<file path="config.mk">
export PLATFORM = asap7
export DESIGN_NAME = block_to_frame_scan
export DESIGN_NICKNAME = d
export VERILOG_FILES = /design/src/rtl/block_to_frame_scan.sv
export SDC_FILE = /design/constraint.sdc
export NUM_CORES = 1
export LEC_CHECK = 0
export ABC_AREA = 0
export ABC_CLOCK_PERIOD_IN_PS = 460
export BUFFER_PORTS_ARGS = -buffer_cell BUFx2_ASAP7_75t_R
export CORE_ASPECT_RATIO = 1.25
export CORE_MARGIN = 2
export CORE_UTILIZATION = 55
export CORNER = BC
export DETAILED_ROUTE_END_ITERATION = 8
export PLACE_DENSITY_LB_ADDON = 0.12
export SYNTH_ARGS = -nofsm -noshare
export SYNTH_HDL_FRONTEND = slang
export SYNTH_SLANG_ARGS = --single-unit
</file>
<file path="constraint.sdc">
# times in ps, capacitances in fF
create_clock -name clk -period 460 [get_ports clk]
set_clock_uncertainty 15 [all_clocks]
set_input_delay 46 -clock clk [delete_from_list [all_inputs] [get_ports clk]]
set_output_delay 46 -clock clk [all_outputs]
set_load 1 [all_outputs]
</file>
<file path="src/rtl/block_to_frame_scan.sv">
// Walks every pixel of one 32x32 block in raster order as frame (x,y) + in-block offset; first pixel row+2 cycles after start (1 with BLOCK_SCAN_DIRECT_DIV_EN).
// One pixel per valid/ready handshake at full rate; outputs hold while out_ready is low; start is ignored while busy.
module block_to_frame_scan #(
    parameter int BLOCKS_X = 20,
    parameter int BLOCKS_Y = 15
) (
    input  logic       clk,
    input  logic       reset,
    input  logic       start,
    input  logic [8:0] block_coord,
    input  logic       out_ready,
    output logic       out_valid,
    output logic [9:0] frame_x,
    output logic [9:0] frame_y,
    output logic [9:0] inblock_coord,
    output logic       busy,
    output logic       done,
    output logic       err
);
    localparam logic [9:0] NUM_BLOCKS = 10'(BLOCKS_X * BLOCKS_Y);
    localparam logic [8:0] BX         = 9'(BLOCKS_X);

    typedef enum logic [1:0] {IDLE, DIV, SCAN} state_t;

    state_t     state_q;
    logic       out_valid_q, busy_q, done_q, err_q;
    logic [9:0] frame_x_q, frame_y_q, ib_q;
    logic [9:0] col_base_q, row_base_q;
    logic [9:0] ib_d, first_x_d, first_y_d;
    logic       in_range;

    assign in_range = {1'b0, block_coord} < NUM_BLOCKS;
    assign ib_d     = ib_q + 10'd1;

`ifdef BLOCK_SCAN_DIRECT_DIV_EN
    logic [8:0] quo, rmd;
    assign quo       = block_coord / BX;
    assign rmd       = block_coord % BX;
    assign first_x_d = {1'b0, rmd} << 5;
    assign first_y_d = {1'b0, quo} << 5;
`else
    // rem_q ends as the block column once it drops below BLOCKS_X
    logic [8:0] rem_q, row_q;
    assign first_x_d = {1'b0, rem_q} << 5;
    assign first_y_d = {1'b0, row_q} << 5;
`endif

    always_ff @(posedge clk or posedge reset) begin
        if (reset) begin
            state_q     <= IDLE;
            out_valid_q <= 1'b0;
            busy_q      <= 1'b0;
            done_q      <= 1'b0;
            err_q       <= 1'b0;
            frame_x_q   <= '0;
            frame_y_q   <= '0;
            ib_q        <= '0;
            col_base_q  <= '0;
            row_base_q  <= '0;
`ifndef BLOCK_SCAN_DIRECT_DIV_EN
            rem_q       <= '0;
            row_q       <= '0;
`endif
        end else begin
            done_q <= 1'b0;
            err_q  <= 1'b0;
            case (state_q)
                IDLE: begin
                    if (start) begin
                        if (!in_range) begin
                            err_q <= 1'b1;
                        end else begin
                            busy_q <= 1'b1;
`ifdef BLOCK_SCAN_DIRECT_DIV_EN
                            state_q     <= SCAN;
                            out_valid_q <= 1'b1;
                            col_base_q  <= first_x_d;
                            row_base_q  <= first_y_d;
                            frame_x_q   <= first_x_d;
                            frame_y_q   <= first_y_d;
                            ib_q        <= '0;
`else
                            state_q <= DIV;
                            rem_q   <= block_coord;
                            row_q   <= '0;
`endif
                        end
                    end
                end
                DIV: begin
`ifndef BLOCK_SCAN_DIRECT_DIV_EN
                    if (rem_q >= BX) begin
                        rem_q <= rem_q - BX;
                        row_q <= row_q + 9'd1;
                    end else begin
                        state_q     <= SCAN;
                        out_valid_q <= 1'b1;
                        col_base_q  <= first_x_d;
                        row_base_q  <= first_y_d;
                        frame_x_q   <= first_x_d;
                        frame_y_q   <= first_y_d;
                        ib_q        <= '0;
                    end
`else
                    state_q <= IDLE;
`endif
                end
                SCAN: begin
                    if (out_ready) begin
                        if (ib_q == 10'd1023) begin
                            state_q     <= IDLE;
                            out_valid_q <= 1'b0;
                            busy_q      <= 1'b0;
                            done_q      <= 1'b1;
                        end else begin
                            ib_q      <= ib_d;
                            frame_x_q <= col_base_q + {5'b0, ib_d[4:0]};
                            frame_y_q <= row_base_q + {5'b0, ib_d[9:5]};
                        end
                    end
                end
                default: state_q <= IDLE;
            endcase
        end
    end

    assign out_valid     = out_valid_q;
    assign frame_x       = frame_x_q;
    assign frame_y       = frame_y_q;
    assign inblock_coord = ib_q;
    assign busy          = busy_q;
    assign done          = done_q;
    assign err           = err_q;
endmodule

</file>
==> results of run 1 <==
[layer usage]
layer / routed length [um] / part of all wire (%) / global-route usage (%) / vias up
M7: 0 / 0 / 0 / -
M6: 0 / 0 / 0 / 0
M5: 16 / 2.1 / 1.202 / 0
M4: 80 / 10 / 1.949 / 23
M3: 369 / 48 / 10.89 / 158
M2: 301 / 39 / 13.79 / 1568
M1: - / - / - / 1098
[area by class of cell]
cell class / instances / area, um2 / area share [%]
Inverter: 37 / 1.677 / 3.482
Timing Repair Buffer: 52 / 3.805 / 7.902
Clock buffer: 5 / 0.3645 / 0.7569
Sequential cell: 50 / 18.95 / 39.36
Tie cell: 50 / 2.187 / 4.541
Multi-Input combinational cell: 174 / 18.63 / 38.69
Clock inverter: 3 / 0.4957 / 1.029
Tap cell: 70 / 2.041 / 4.239
[flip-flops by register name, summed over array words and instances (netlist names)]
name,flops
rem_q,9
row_q,5
done,1
row_base_q,5
state_q,2
busy,1
out_valid,1
err,1
col_base_q,5
frame_y,10
frame_x,10
[worst max-delay path: cells and delay by family (launching register included)]
kind / cells / cell delay (ps)
AND/OR/NAND/NOR: 1 / 88
flip-flops: 1 / 64
AO/OA/AOI/OAI: 4 / 114
[synth_stat cells (all sizes together)]
| cell | count |
|---|---|
| AND4 | 2 |
| AO21 | 20 |
| AOI21 | 15 |
| AOI211 | 2 |
| OAI22 | 2 |
| OA211 | 2 |
| NAND2 | 10 |
| AO22 | 2 |
| AND3 | 13 |
| NOR3 | 1 |
| OR3 | 11 |
| AND5 | 3 |
| AO211 | 1 |
| OR5 | 1 |
| OA22 | 1 |
| OR2 | 5 |
| OA21 | 18 |
| DFFASRHQN | 50 |
| NOR2 | 5 |
| INV | 37 |
| BUF | 25 |
| OAI21 | 21 |
| NAND3 | 1 |
| AOI22 | 3 |
| OR4 | 5 |
| TIEHI | 1 |
| AO32 | 1 |
| AO221 | 10 |
| AND2 | 19 |
[worst paths after layout]
check / startpoint / endpoint / slack [ps] / cells after the start
worst max-delay path: rem_q[2]$_DFFE_PP0P_ / frame_x[1]$_DFFE_PP0P_ / 163 / 5
worst min-delay path: block_coord[0] / rem_q[0]$_DFFE_PP0P_ / 7 / 3
worst max register to register: rem_q[2]$_DFFE_PP0P_ / frame_x[1]$_DFFE_PP0P_ / 163 / 5
worst min register to register: frame_y[9]$_DFFE_PP0P_ / frame_y[9]$_DFFE_PP0P_ / 24 / 1
max in group asynchronous: reset / rem_q[7]$_DFFE_PP0P_ / 382 / 3
min in group asynchronous: reset / frame_y[5]$_DFFE_PP0P_ / 11 / 3
[report_power, final]
group / internal, W / switching [W] / leakage (nW)
combinational: 0.000200 / 0.000228 / 15.8
clock: 0.0000207 / 0.0000595 / 0.442
sequential: 0.000240 / 0.0000704 / 5.63
[through the flow]
step                util, %  instances  total power [W]  hold WS, ps
global route          65.99        441        0.0008535        4.289
CTS                   65.89        440        0.0008225       0.4819
finish                65.99        441        0.0008193        7.251
detailed placement    64.32        428        0.0007451        23.28
global placement      64.32        428        0.0007405        23.03
floorplan                 -        336        0.0007161        21.89
[cell families after synthesis]
family	synth area share, %
AOI/OAI and AO/OA	27.18
buffers and inverters	9.724
DFF	45.47
other	0.1049
and+or+nand+nor	17.52
==> summary by stage, run 1 <==
Pwr
The total power density per cell area is roughly 17,000 mW/mm2. Across the VDD grid, the largest voltage drop is 4242 uV. The leakage dissipation is around 22 nW.

Timing
The shortest period the worst path allows is ~300 ps. Setup repair after global routing left no endpoint under its margin. The total count of hold-check failures in the final report is 0. The max-slew violation count is 0. Setup total negative slack on the finished layout was measured at 0 ps. For the pin with the worst max-slew slack, the measured transition is approximately 180 ps.

The maximum achievable frequency is approximately 3400 MHz. The setup slack of the critical path after layout is 162.9 ps. The number of setup violations in the final report is 0. The headroom to the max-slew limit is between 40% and 50%. In the finished design, the share of the clock period the worst path needs comes to between 60 and 70%.

Finish
The post-route standard cell area excluding fillers is about 48 um2. The net count of the finished layout is 383. Of the cells placed in the final design, the portion with a size suffix greater than 1 is 31.00%. The filler cell count is 401. The synthesis-to-finish area growth is 15.53%. The repair_antennas step left the layout with diodes totalling 0.

Leaving out fill and tap cells, the most frequent cell in the layout is BUFx2_ASAP7_75t_R. In the layout the commonest cells are BUFx2_ASAP7_75t_R, DFFASRHQNx1_ASAP7_75t_R, TIEHIx1_ASAP7_75t_R, INVx1_ASAP7_75t_R, OAI21x1_ASAP7_75t_R.

Clock tree
The post-cts resize count is 0. TritonCTS built the clock tree. Counting along the longest clock path gives a buffer depth of 2. The total setup buffers inserted after CTS is 0. CTS placed an instance of BUFx2_ASAP7_75t_R at the clock tree root. For the worst-skew pair, the clock arrives at the later sink with an insertion delay of 44 ps. The clock tree synthesis step divided the H-tree into 2 levels. The number of clock buffers inserted by TritonCTS is 5.

After clock tree synthesis, the clock-pin slew on the worst setup and hold paths is between 30 and 40 ps. The hold buffer count at cts is 4. The sink count of the clock tree is 50.

Routing
The number of remaining DRC errors is 0. The number of vias in the routed layout is between 2,000 and 3,000. The average vias per placed instance is 6.456. The first detailed-routing pass took 4 iterations. The post-route antenna net violation count is 0.

The total detailed-routing wirelength is around 770 um. The DRC marker count from the first detailed-route iteration is roughly 120. The wire length per cell is about 1.7 um.

Synth
The biggest area contributor in the post-synthesis netlist is DFFASRHQNx1_ASAP7_75t_R. Ranked by total cell area, the synthesized netlist is headed by DFFASRHQNx1_ASAP7_75t_R, OAI21x1_ASAP7_75t_R, OA21x2_ASAP7_75t_R. The distinct cell type count of the synthesized netlist is 40.

The number of synthesized register bits is 50. Synthesis produced a netlist whose cell count is roughly 290. The count of synthesis-stage warnings from yosys is 1. After synthesis the cells add up to 41.68 um2.

The average size of a mapped cell is around 0.15 um2. The top cell type by area accounts for a little under half of the synthesized area. Sequential cells were found to cover 45.47% of the synthesized design area.

Placed design
Routability-driven placement finished with a final weighted congestion of around 0.56. The total of buffers placed on input and output ports is 46. Timing analysis after detailed placement gives a worst setup slack of between 150 and 200 ps. Detailed placement finished with a half-perimeter wire length of about 570 um. After detailed placement, the total cell area comes to ~47 um2.

Floorplan
The placeable core region is about 73 um2. The floorplan step set the die height to around 14 um. The die boundary width is 11.79 um. The total die area is between 150 and 200 um2. The number of core rows is 35. The number of top-level design ports is 47.

The initial utilization of the core area, before any placement, comes to around 57%.

Setup path
The signal on the critical path passes through AO21x1 -> AO211x2 -> NAND2x1 -> AO32x1 -> AO21x1. The category of the worst setup path launch point is a flip-flop. The sort of element at the end of the critical path is a flip-flop. The highest net fanout along the worst path is 28.

The critical path is of the reg2reg type. The cell type with the highest occurrence count on the critical path is AO21x1_ASAP7_75t_R. STA puts the critical path data arrival time at approximately 310 ps. In this design, the stage delay of the slowest critical-path cell is between 80 and 90 ps. The required time reported for the critical path endpoint is 475 ps.

The slowest stage cell on the critical path is NAND2x1_ASAP7_75t_R.

Min path
The classification of the worst-slack hold path is in2reg.

GRT
The first global-routing pass estimated around 1200 um of wire. The overall overflow remaining after global route is 0. The overall fraction of global-route tracks in use is ~5.7%. The number of global-route vias before repair is about 2,500.

The pin count of the biggest net entering global routing is slightly above 50.

Job
The max-capacitance violation count is 0.

Status
The run finished with clean final reports.
Power figures use the tool's default switching activity.
==> run 2, diff against run 1 <==
--- a/config.mk
+++ b/config.mk
@@ -6,7 +6,7 @@
 export NUM_CORES = 1
 export LEC_CHECK = 0
 export ABC_AREA = 0
-export ABC_CLOCK_PERIOD_IN_PS = 460
+export ABC_CLOCK_PERIOD_IN_PS = 280
 export BUFFER_PORTS_ARGS = -buffer_cell BUFx2_ASAP7_75t_R
 export CORE_ASPECT_RATIO = 1.25
 export CORE_MARGIN = 2
==> constraint.sdc (replaced) <==
# times in ps, capacitances in fF
create_clock -name clk -period 280 [get_ports clk]
set_clock_uncertainty 15 [all_clocks]
set_input_delay 28 -clock clk [delete_from_list [all_inputs] [get_ports clk]]
set_output_delay 28 -clock clk [all_outputs]
set_load 1 [all_outputs]
==> summary by stage, run 2 (synthesis gave the netlist of run 1 again) <==
Status
The flow ran to the end, and the final reports show no timing, DRC or antenna violations.

Finish
The count of antenna diodes in the layout is 0 (unchanged). The net count of the finished layout is 403 (+5.2%). The synthesis-to-finish area growth is 19.24%.

The share of final-layout standard cells stronger than drive strength 1 is 34.53% (+3.5 points). The library cells used most frequently in the layout, excluding fill and tap cells, are BUFx2_ASAP7_75t_R, DFFASRHQNx1_ASAP7_75t_R, TIEHIx1_ASAP7_75t_R, INVx1_ASAP7_75t_R, OAI21x1_ASAP7_75t_R. The most common cell after layout, fill and taps aside is BUFx2_ASAP7_75t_R.

Clock tree
The post-cts resize count came to 0 (unchanged). The CTS clock-pin slew for the worst setup and hold paths was 33 ps (-4 ps). The number of clock buffers inserted by TritonCTS is 5 (unchanged). TritonCTS built the clock tree. The clock insertion delay at the later pin of the skew report was 43 ps (about the same). The buffer type at the clock tree root is BUFx2_ASAP7_75t_R. The sink count of the clock tree is 50 (unchanged). The H-tree depth is 2 (unchanged). The number of buffers on the longest clock path is 2 (unchanged).

Setup path
The sort of element at the end of the critical path is a flip-flop. The highest net fanout along the worst path was 12 (-57%). The worst-case register-to-register setup slack came to 40 ps (-123 ps). The required time reported for the critical path endpoint is 293 ps (-182 ps). The critical path in this run is classified as reg2reg.

The critical path arrival came to 253 ps (-59 ps). The worst setup path is launched from a flip-flop.

Job
The max-capacitance violation count came to 0 (unchanged).

Timing
The number of setup violations in the final report came to 0 (unchanged). The headroom to the max-slew limit is 58.08% (+14 points). The total count of hold-check failures in the final report was 0 (unchanged). The maximum achievable frequency is 4167 MHz (+24%). The max-slew violation count is 0 (unchanged). The fraction of the cycle the final worst path needs is 85.71% (+21 points). Setup repair after global routing left no endpoint under its margin.

The final total negative setup slack is 0 ps (unchanged). The actual transition at the worst max-transition pin is 134.2 ps (-44.41 ps). The shortest period the worst path allows is 240.0 ps (-57.09 ps).

Placed design
The post-DP HPWL is 609.4 um (+6.2%). The final RePlAce weighted congestion is 0.5802 (+4.2%). The total of buffers placed on input and output ports is 46 (unchanged).

GRT
The overall overflow remaining after global route is 0 (unchanged). The wire length of the first global-routing pass came to 1297 um (+4.0%). The M3 layer usage reported by global route came to 12.24% (+1.4 points).

The overall fraction of global-route tracks in use is 5.948% (+0.27 points). The M4 layer usage reported by global route is 2.023% (+0.075 points). The number of global-route vias before repair came to 2,691 (+6.1%). The M2 track demand over resource in global routing is 13.25% (-0.54 points). The most used routing layer in global routing is M2. The pin count of the biggest net entering global routing is 23 (-55%).

Routing
The wire length per cell is 1.727 um (-0.72%). The number of optimization iterations in the first detailed-route pass is 4 (unchanged). The average vias per placed instance is 6.456 (about the same). The post-route antenna net violation count came to 0 (unchanged).

The number of remaining DRC errors was 0 (unchanged). The total detailed-routing wirelength is 796 um (+3.8%). The number of vias in the routed layout is 2,976 (+4.5%). The DRC marker count from the first detailed-route iteration is 115 (-3.4%).

Floorplan
The die extent in y is 13.73 um (unchanged). The number of top-level design ports came to 47 (unchanged). The number of core rows is 35 (unchanged). The effective utilization at floorplan is 57.12% (unchanged). The placeable core region came to 72.97 um2 (unchanged). The total die area came to 161.9 um2 (unchanged). The die boundary width is 11.79 um (unchanged).

Pwr
The total power draw is 0.001383 W (+69%). The total power density per cell area is 27,820 mW/mm2 (+64%). The worst voltage drop across the vdd grid is 6537 uV (+54%).

The leakage dissipation is 23.46 nW (+7.5%).

Min path
The classification of the worst-slack hold path is in2reg.
-- run 2: cell types whose count changed in the layout (fill, tap and decap cells not counted), sizes merged --
cell / delta
CKINVDC: -1
INV: -1
BUF: +22
-- run 2: through the flow --
stage | utilization [%] | area, um2 | setup slack [ps] | instances | hold WS, ps
after global placement | 65.35 | 47.69 | 49.40 | 436 | 23.21
after floorplan | - | 43.83 | 61.64 | 336 | 11.79
after detailed placement | 65.35 | 47.69 | 48.04 | 436 | 23.29
after CTS | 68.11 | 49.70 | 43.03 | 461 | 1.685
after global routing | 68.11 | 49.70 | 36.10 | 461 | 1.426
final | 68.11 | 49.70 | 40.02 | 461 | 2.692
-- run 2: cell type report --
| cell class | count | area, um2 |
|---|---|---|
| clock buffer | 7 | 0.6707 |
| tie | 50 | 2.187 |
| tap | 70 | 2.041 |
| sequential | 50 | 18.95 |
| clock inverter | 1 | 0.1021 |
| inverter | 37 | 1.677 |
| fill | 399 | 23.27 |
| timing repair buffer | 72 | 5.438 |
| multi-input combinational | 174 | 18.63 |
-- run 2: critical path, stage by stage (launching register included) --
cell,delay (ps)
DFFASRHQNx1_ASAP7_75t_R,56
OR2x4_ASAP7_75t_R,29
NOR3x1_ASAP7_75t_R,13
OR3x1_ASAP7_75t_R,44
BUFx6f_ASAP7_75t_R,26
OR4x2_ASAP7_75t_R,33
OAI21x1_ASAP7_75t_R,6
-- run 2: layer usage --
metal / up-vias / routed length (um)
M1: 1138 / -
M2: 1631 / 293
M3: 180 / 402
M4: 27 / 81
M5: 0 / 19
M6: 0 / 0
M7: - / 0
-- run 2: final timing paths --
check,cells after the start,endpoint,from
max,6,frame_y[2]$_DFFE_PP0P_,frame_y[0]$_DFFE_PP0P_
min,4,state_q[1]$_DFFE_PP0P_,out_ready
max reg2reg,6,frame_y[2]$_DFFE_PP0P_,frame_y[0]$_DFFE_PP0P_
min reg2reg,1,frame_x[9]$_DFFE_PP0P_,frame_x[9]$_DFFE_PP0P_
max in group asynchronous,4,out_valid$_DFFE_PP0P_,reset
min in group asynchronous,3,frame_y[9]$_DFFE_PP0P_,reset
-- run 2: timing repair --
item	CTS	global route
setup buffers	0	0
hold buffers	17	0
endpoints found under the setup margin	0	0
hold endpoints to repair	32	0
-- run 2: report_power, final --
group | leakage (nW) | internal [W] | switching, W | total (W)
combinational | 17.3 | 0.000344 | 0.000380 | 0.000724
clock | 0.571 | 0.0000568 | 0.0000891 | 0.000146
sequential | 5.63 | 0.000395 | 0.000118 | 0.000513
total | 23.5 | 0.000796 | 0.000587 | 0.00138
==> run 3, diff against run 2 <==
--- a/config.mk
+++ b/config.mk
@@ -14,6 +14,7 @@
 export CORNER = BC
 export DETAILED_ROUTE_END_ITERATION = 8
 export PLACE_DENSITY_LB_ADDON = 0.12
+export REMOVE_ABC_BUFFERS = 1
 export SYNTH_ARGS = -nofsm -noshare
 export SYNTH_HDL_FRONTEND = slang
 export SYNTH_SLANG_ARGS = --single-unit
==> summary by stage, run 3 (synthesis gave the netlist of run 1 again) <==
Clock tree
The number of clock buffers inserted by TritonCTS came to 5 (unchanged). The post-cts resize count was 0 (unchanged). The sink count of the clock tree is 50 (unchanged). The H-tree depth is 2 (unchanged). The hold buffer count at cts came to 17 (unchanged).

TritonCTS built the clock tree. The number of buffers on the longest clock path is 2 (unchanged). The buffer type at the clock tree root is BUFx2_ASAP7_75t_R. The total setup buffers inserted after CTS was 0 (unchanged). The CTS clock-pin slew for the worst setup and hold paths was 34 ps (about the same). The clock insertion delay at the later pin of the skew report came to 43 ps (about the same).

Setup path
The critical path arrival came to 265 ps (+12 ps). The worst setup path is launched from a flip-flop. The family of cells with the greatest summed delay on the critical path is simple AND/OR/NAND/NOR gates. The highest net fanout along the worst path is 17 (+5).

STA classifies the critical path endpoint as a flip-flop. Walking the worst path, the cells encountered are OR5x1 -> NOR3x1 -> OR3x1 -> BUFx3 -> AO32x1 -> AO21x1. Among all stages on the critical path, the largest delay is contributed by DFFASRHQNx1_ASAP7_75t_R. The class of the most critical setup path is reg2reg. The buffers plus inverters on the worst setup path was 1 (unchanged). The largest stage delay on the critical path is 56 ps (about the same). The required time reported for the critical path endpoint came to 294 ps (about the same).

Timing
The headroom to the max-slew limit is 60.54% (+2.5 points). The maximum achievable frequency is 3980 MHz (-4.5%). The fraction of the cycle the final worst path needs is 89.73% (+4.0 points). The max-slew violation count was 0 (unchanged). The smallest hold slack came to 3.276 ps (+0.5838 ps). The total count of hold-check failures in the final report is 0 (unchanged).

The final total negative setup slack came to 0 ps (unchanged). The actual transition at the worst max-transition pin is 126.3 ps (-7.867 ps). The number of setup violations in the final report is 0 (unchanged). The shortest period the worst path allows is 251.3 ps (+11.28 ps). Setup repair after global routing left no endpoint under its margin.

Finish
The post-route standard cell area excluding fillers is 49.35 um2 (-0.70%). Leaving out fill and tap cells, the most frequent cells in the layout are BUFx2_ASAP7_75t_R, DFFASRHQNx1_ASAP7_75t_R, TIEHIx1_ASAP7_75t_R, INVx1_ASAP7_75t_R, OAI21x1_ASAP7_75t_R. The share of final-layout standard cells stronger than drive strength 1 is 34.19% (-0.34 points). The library cell used most frequently in the layout, excluding fill and tap cells, is BUFx2_ASAP7_75t_R. The number of standard cells in the final layout excluding fillers is 459 (-0.43%). The filler cell count is 421 (+5.5%). From synthesis to final layout, the design area changed by 18.40%. The count of antenna diodes in the layout came to 0 (unchanged). The net count of the finished layout is 401 (-0.50%).

Routing
The number of vias in the routed layout is 3,014 (+1.3%). The amount of wire on M4 after detailed routing is 82 um (+1.2%). The total length of routed M3 wires is 416 um (+3.5%). The DRC marker count from the first detailed-route iteration is 116 (+0.87%).

The average vias per placed instance came to 6.566 (+1.7%). The number of remaining DRC errors is 0 (unchanged). The post-route antenna net violation count is 0 (unchanged). The wire length the detailed router placed on M2 is 290 um (-1.0%). The number of optimization iterations in the first detailed-route pass is 4 (unchanged).

The wire length per cell is 1.758 um (+1.8%). The total detailed-routing wirelength was 807 um (+1.4%).

GRT
The number of global-route vias before repair was 2,763 (+2.7%). The overall overflow remaining after global route was 0 (unchanged). The pin count of the biggest net entering global routing is 32 (+39%). The wire length of the first global-routing pass is 1319 um (+1.7%). The overall fraction of global-route tracks in use is 6.055% (+0.11 points).

Pwr
The worst voltage drop across the vdd grid came to 7631 uV (+17%). The leakage dissipation is 22.98 nW (-2.0%). The total power density per cell area is 27,610 mW/mm2 (-0.73%).

Placed design
The post-DP HPWL is 602.2 um (-1.2%). The number of instances in the placed design is 434 (-0.46%). The total of buffers placed on input and output ports came to 46 (unchanged). The total cell area at the placement stage is 47.52 um2 (-0.37%).

The final RePlAce weighted congestion is 0.5527 (-4.7%).

Floorplan
The effective utilization at floorplan is 57.12% (unchanged). The die boundary width is 11.79 um (unchanged). The total die area was 161.9 um2 (unchanged). The placeable core region is 72.97 um2 (unchanged). The die extent in y is 13.73 um (unchanged). The number of top-level design ports is 47 (unchanged). The number of core rows was 35 (unchanged).

Min path
The classification of the worst-slack hold path is in2reg.

Job
The max-capacitance violation count came to 0 (unchanged).

Status
The run finished with clean final reports.
## run 3: cell types whose count changed in the layout (fill, tap and decap cells not counted), sizes merged
cell	delta
BUF	-3
INV	+1
## run 3: layout make-up
type / instances / area (um2) / share of cell area, %
Multi-Input combinational cell: 174 / 18.63 / 37.75
Tie cell: 50 / 2.187 / 4.431
Tap cell: 70 / 2.041 / 4.136
Sequential cell: 50 / 18.95 / 38.40
Timing Repair Buffer: 70 / 5.263 / 10.66
Inverter: 37 / 1.677 / 3.397
Clock inverter: 2 / 0.1604 / 0.3250
Clock buffer: 6 / 0.4374 / 0.8863
## run 3: tightest hold or removal path, delay by kind of cell
family,cells,cell delay [ps]
AND/OR/NAND/NOR,1,6
buffers and inverters,2,27
AO/OA/AOI/OAI,1,14
## run 3: power breakdown
group / total [W] / switching, W / internal, W
Sequential: 0.000513 / 0.000118 / 0.000395
Clock: 0.000123 / 0.0000892 / 0.0000337
Combinational: 0.000727 / 0.000385 / 0.000342
## run 3: stage by stage
| step | power (W) | worst slack (ps) | utilization, % |
|---|---|---|---|
| 6_report | 0.001363 | 28.75 | 67.63 |
| 5_1_grt | 0.001415 | 23.39 | 67.63 |
| 4_1_cts | 0.001366 | 31.58 | 67.63 |
| 3_5_place_dp | 0.001245 | 39.06 | 65.11 |
| 3_3_place_gp | 0.001235 | 43.29 | 65.11 |
| 2_1_floorplan | 0.001097 | 12.70 | - |
## run 3: worst paths after layout
kind	startpoint	endpoint	slack, ps	cells after the start
setup / recovery	frame_x[3]$_DFFE_PP0P_	frame_x[1]$_DFFE_PP0P_	29	6
hold / removal	out_ready	state_q[1]$_DFFE_PP0P_	3	4
setup reg to reg	frame_x[3]$_DFFE_PP0P_	frame_x[1]$_DFFE_PP0P_	29	6
hold reg to reg	frame_y[8]$_DFFE_PP0P_	frame_y[8]$_DFFE_PP0P_	24	1
max in group asynchronous	reset	rem_q[5]$_DFFE_PP0P_	173	4
min in group asynchronous	reset	frame_x[9]$_DFFE_PP0P_	8	3
## run 3: layer usage
layer  up-vias  GRT usage, %  part of all wire, %
M6           0             0                    0
M3         200         12.59                   52
M5           0         1.349                  2.1
M2        1650         13.50                   36
M4          30         1.999                   10
M7           -             0                    0
M1        1134             -                    -
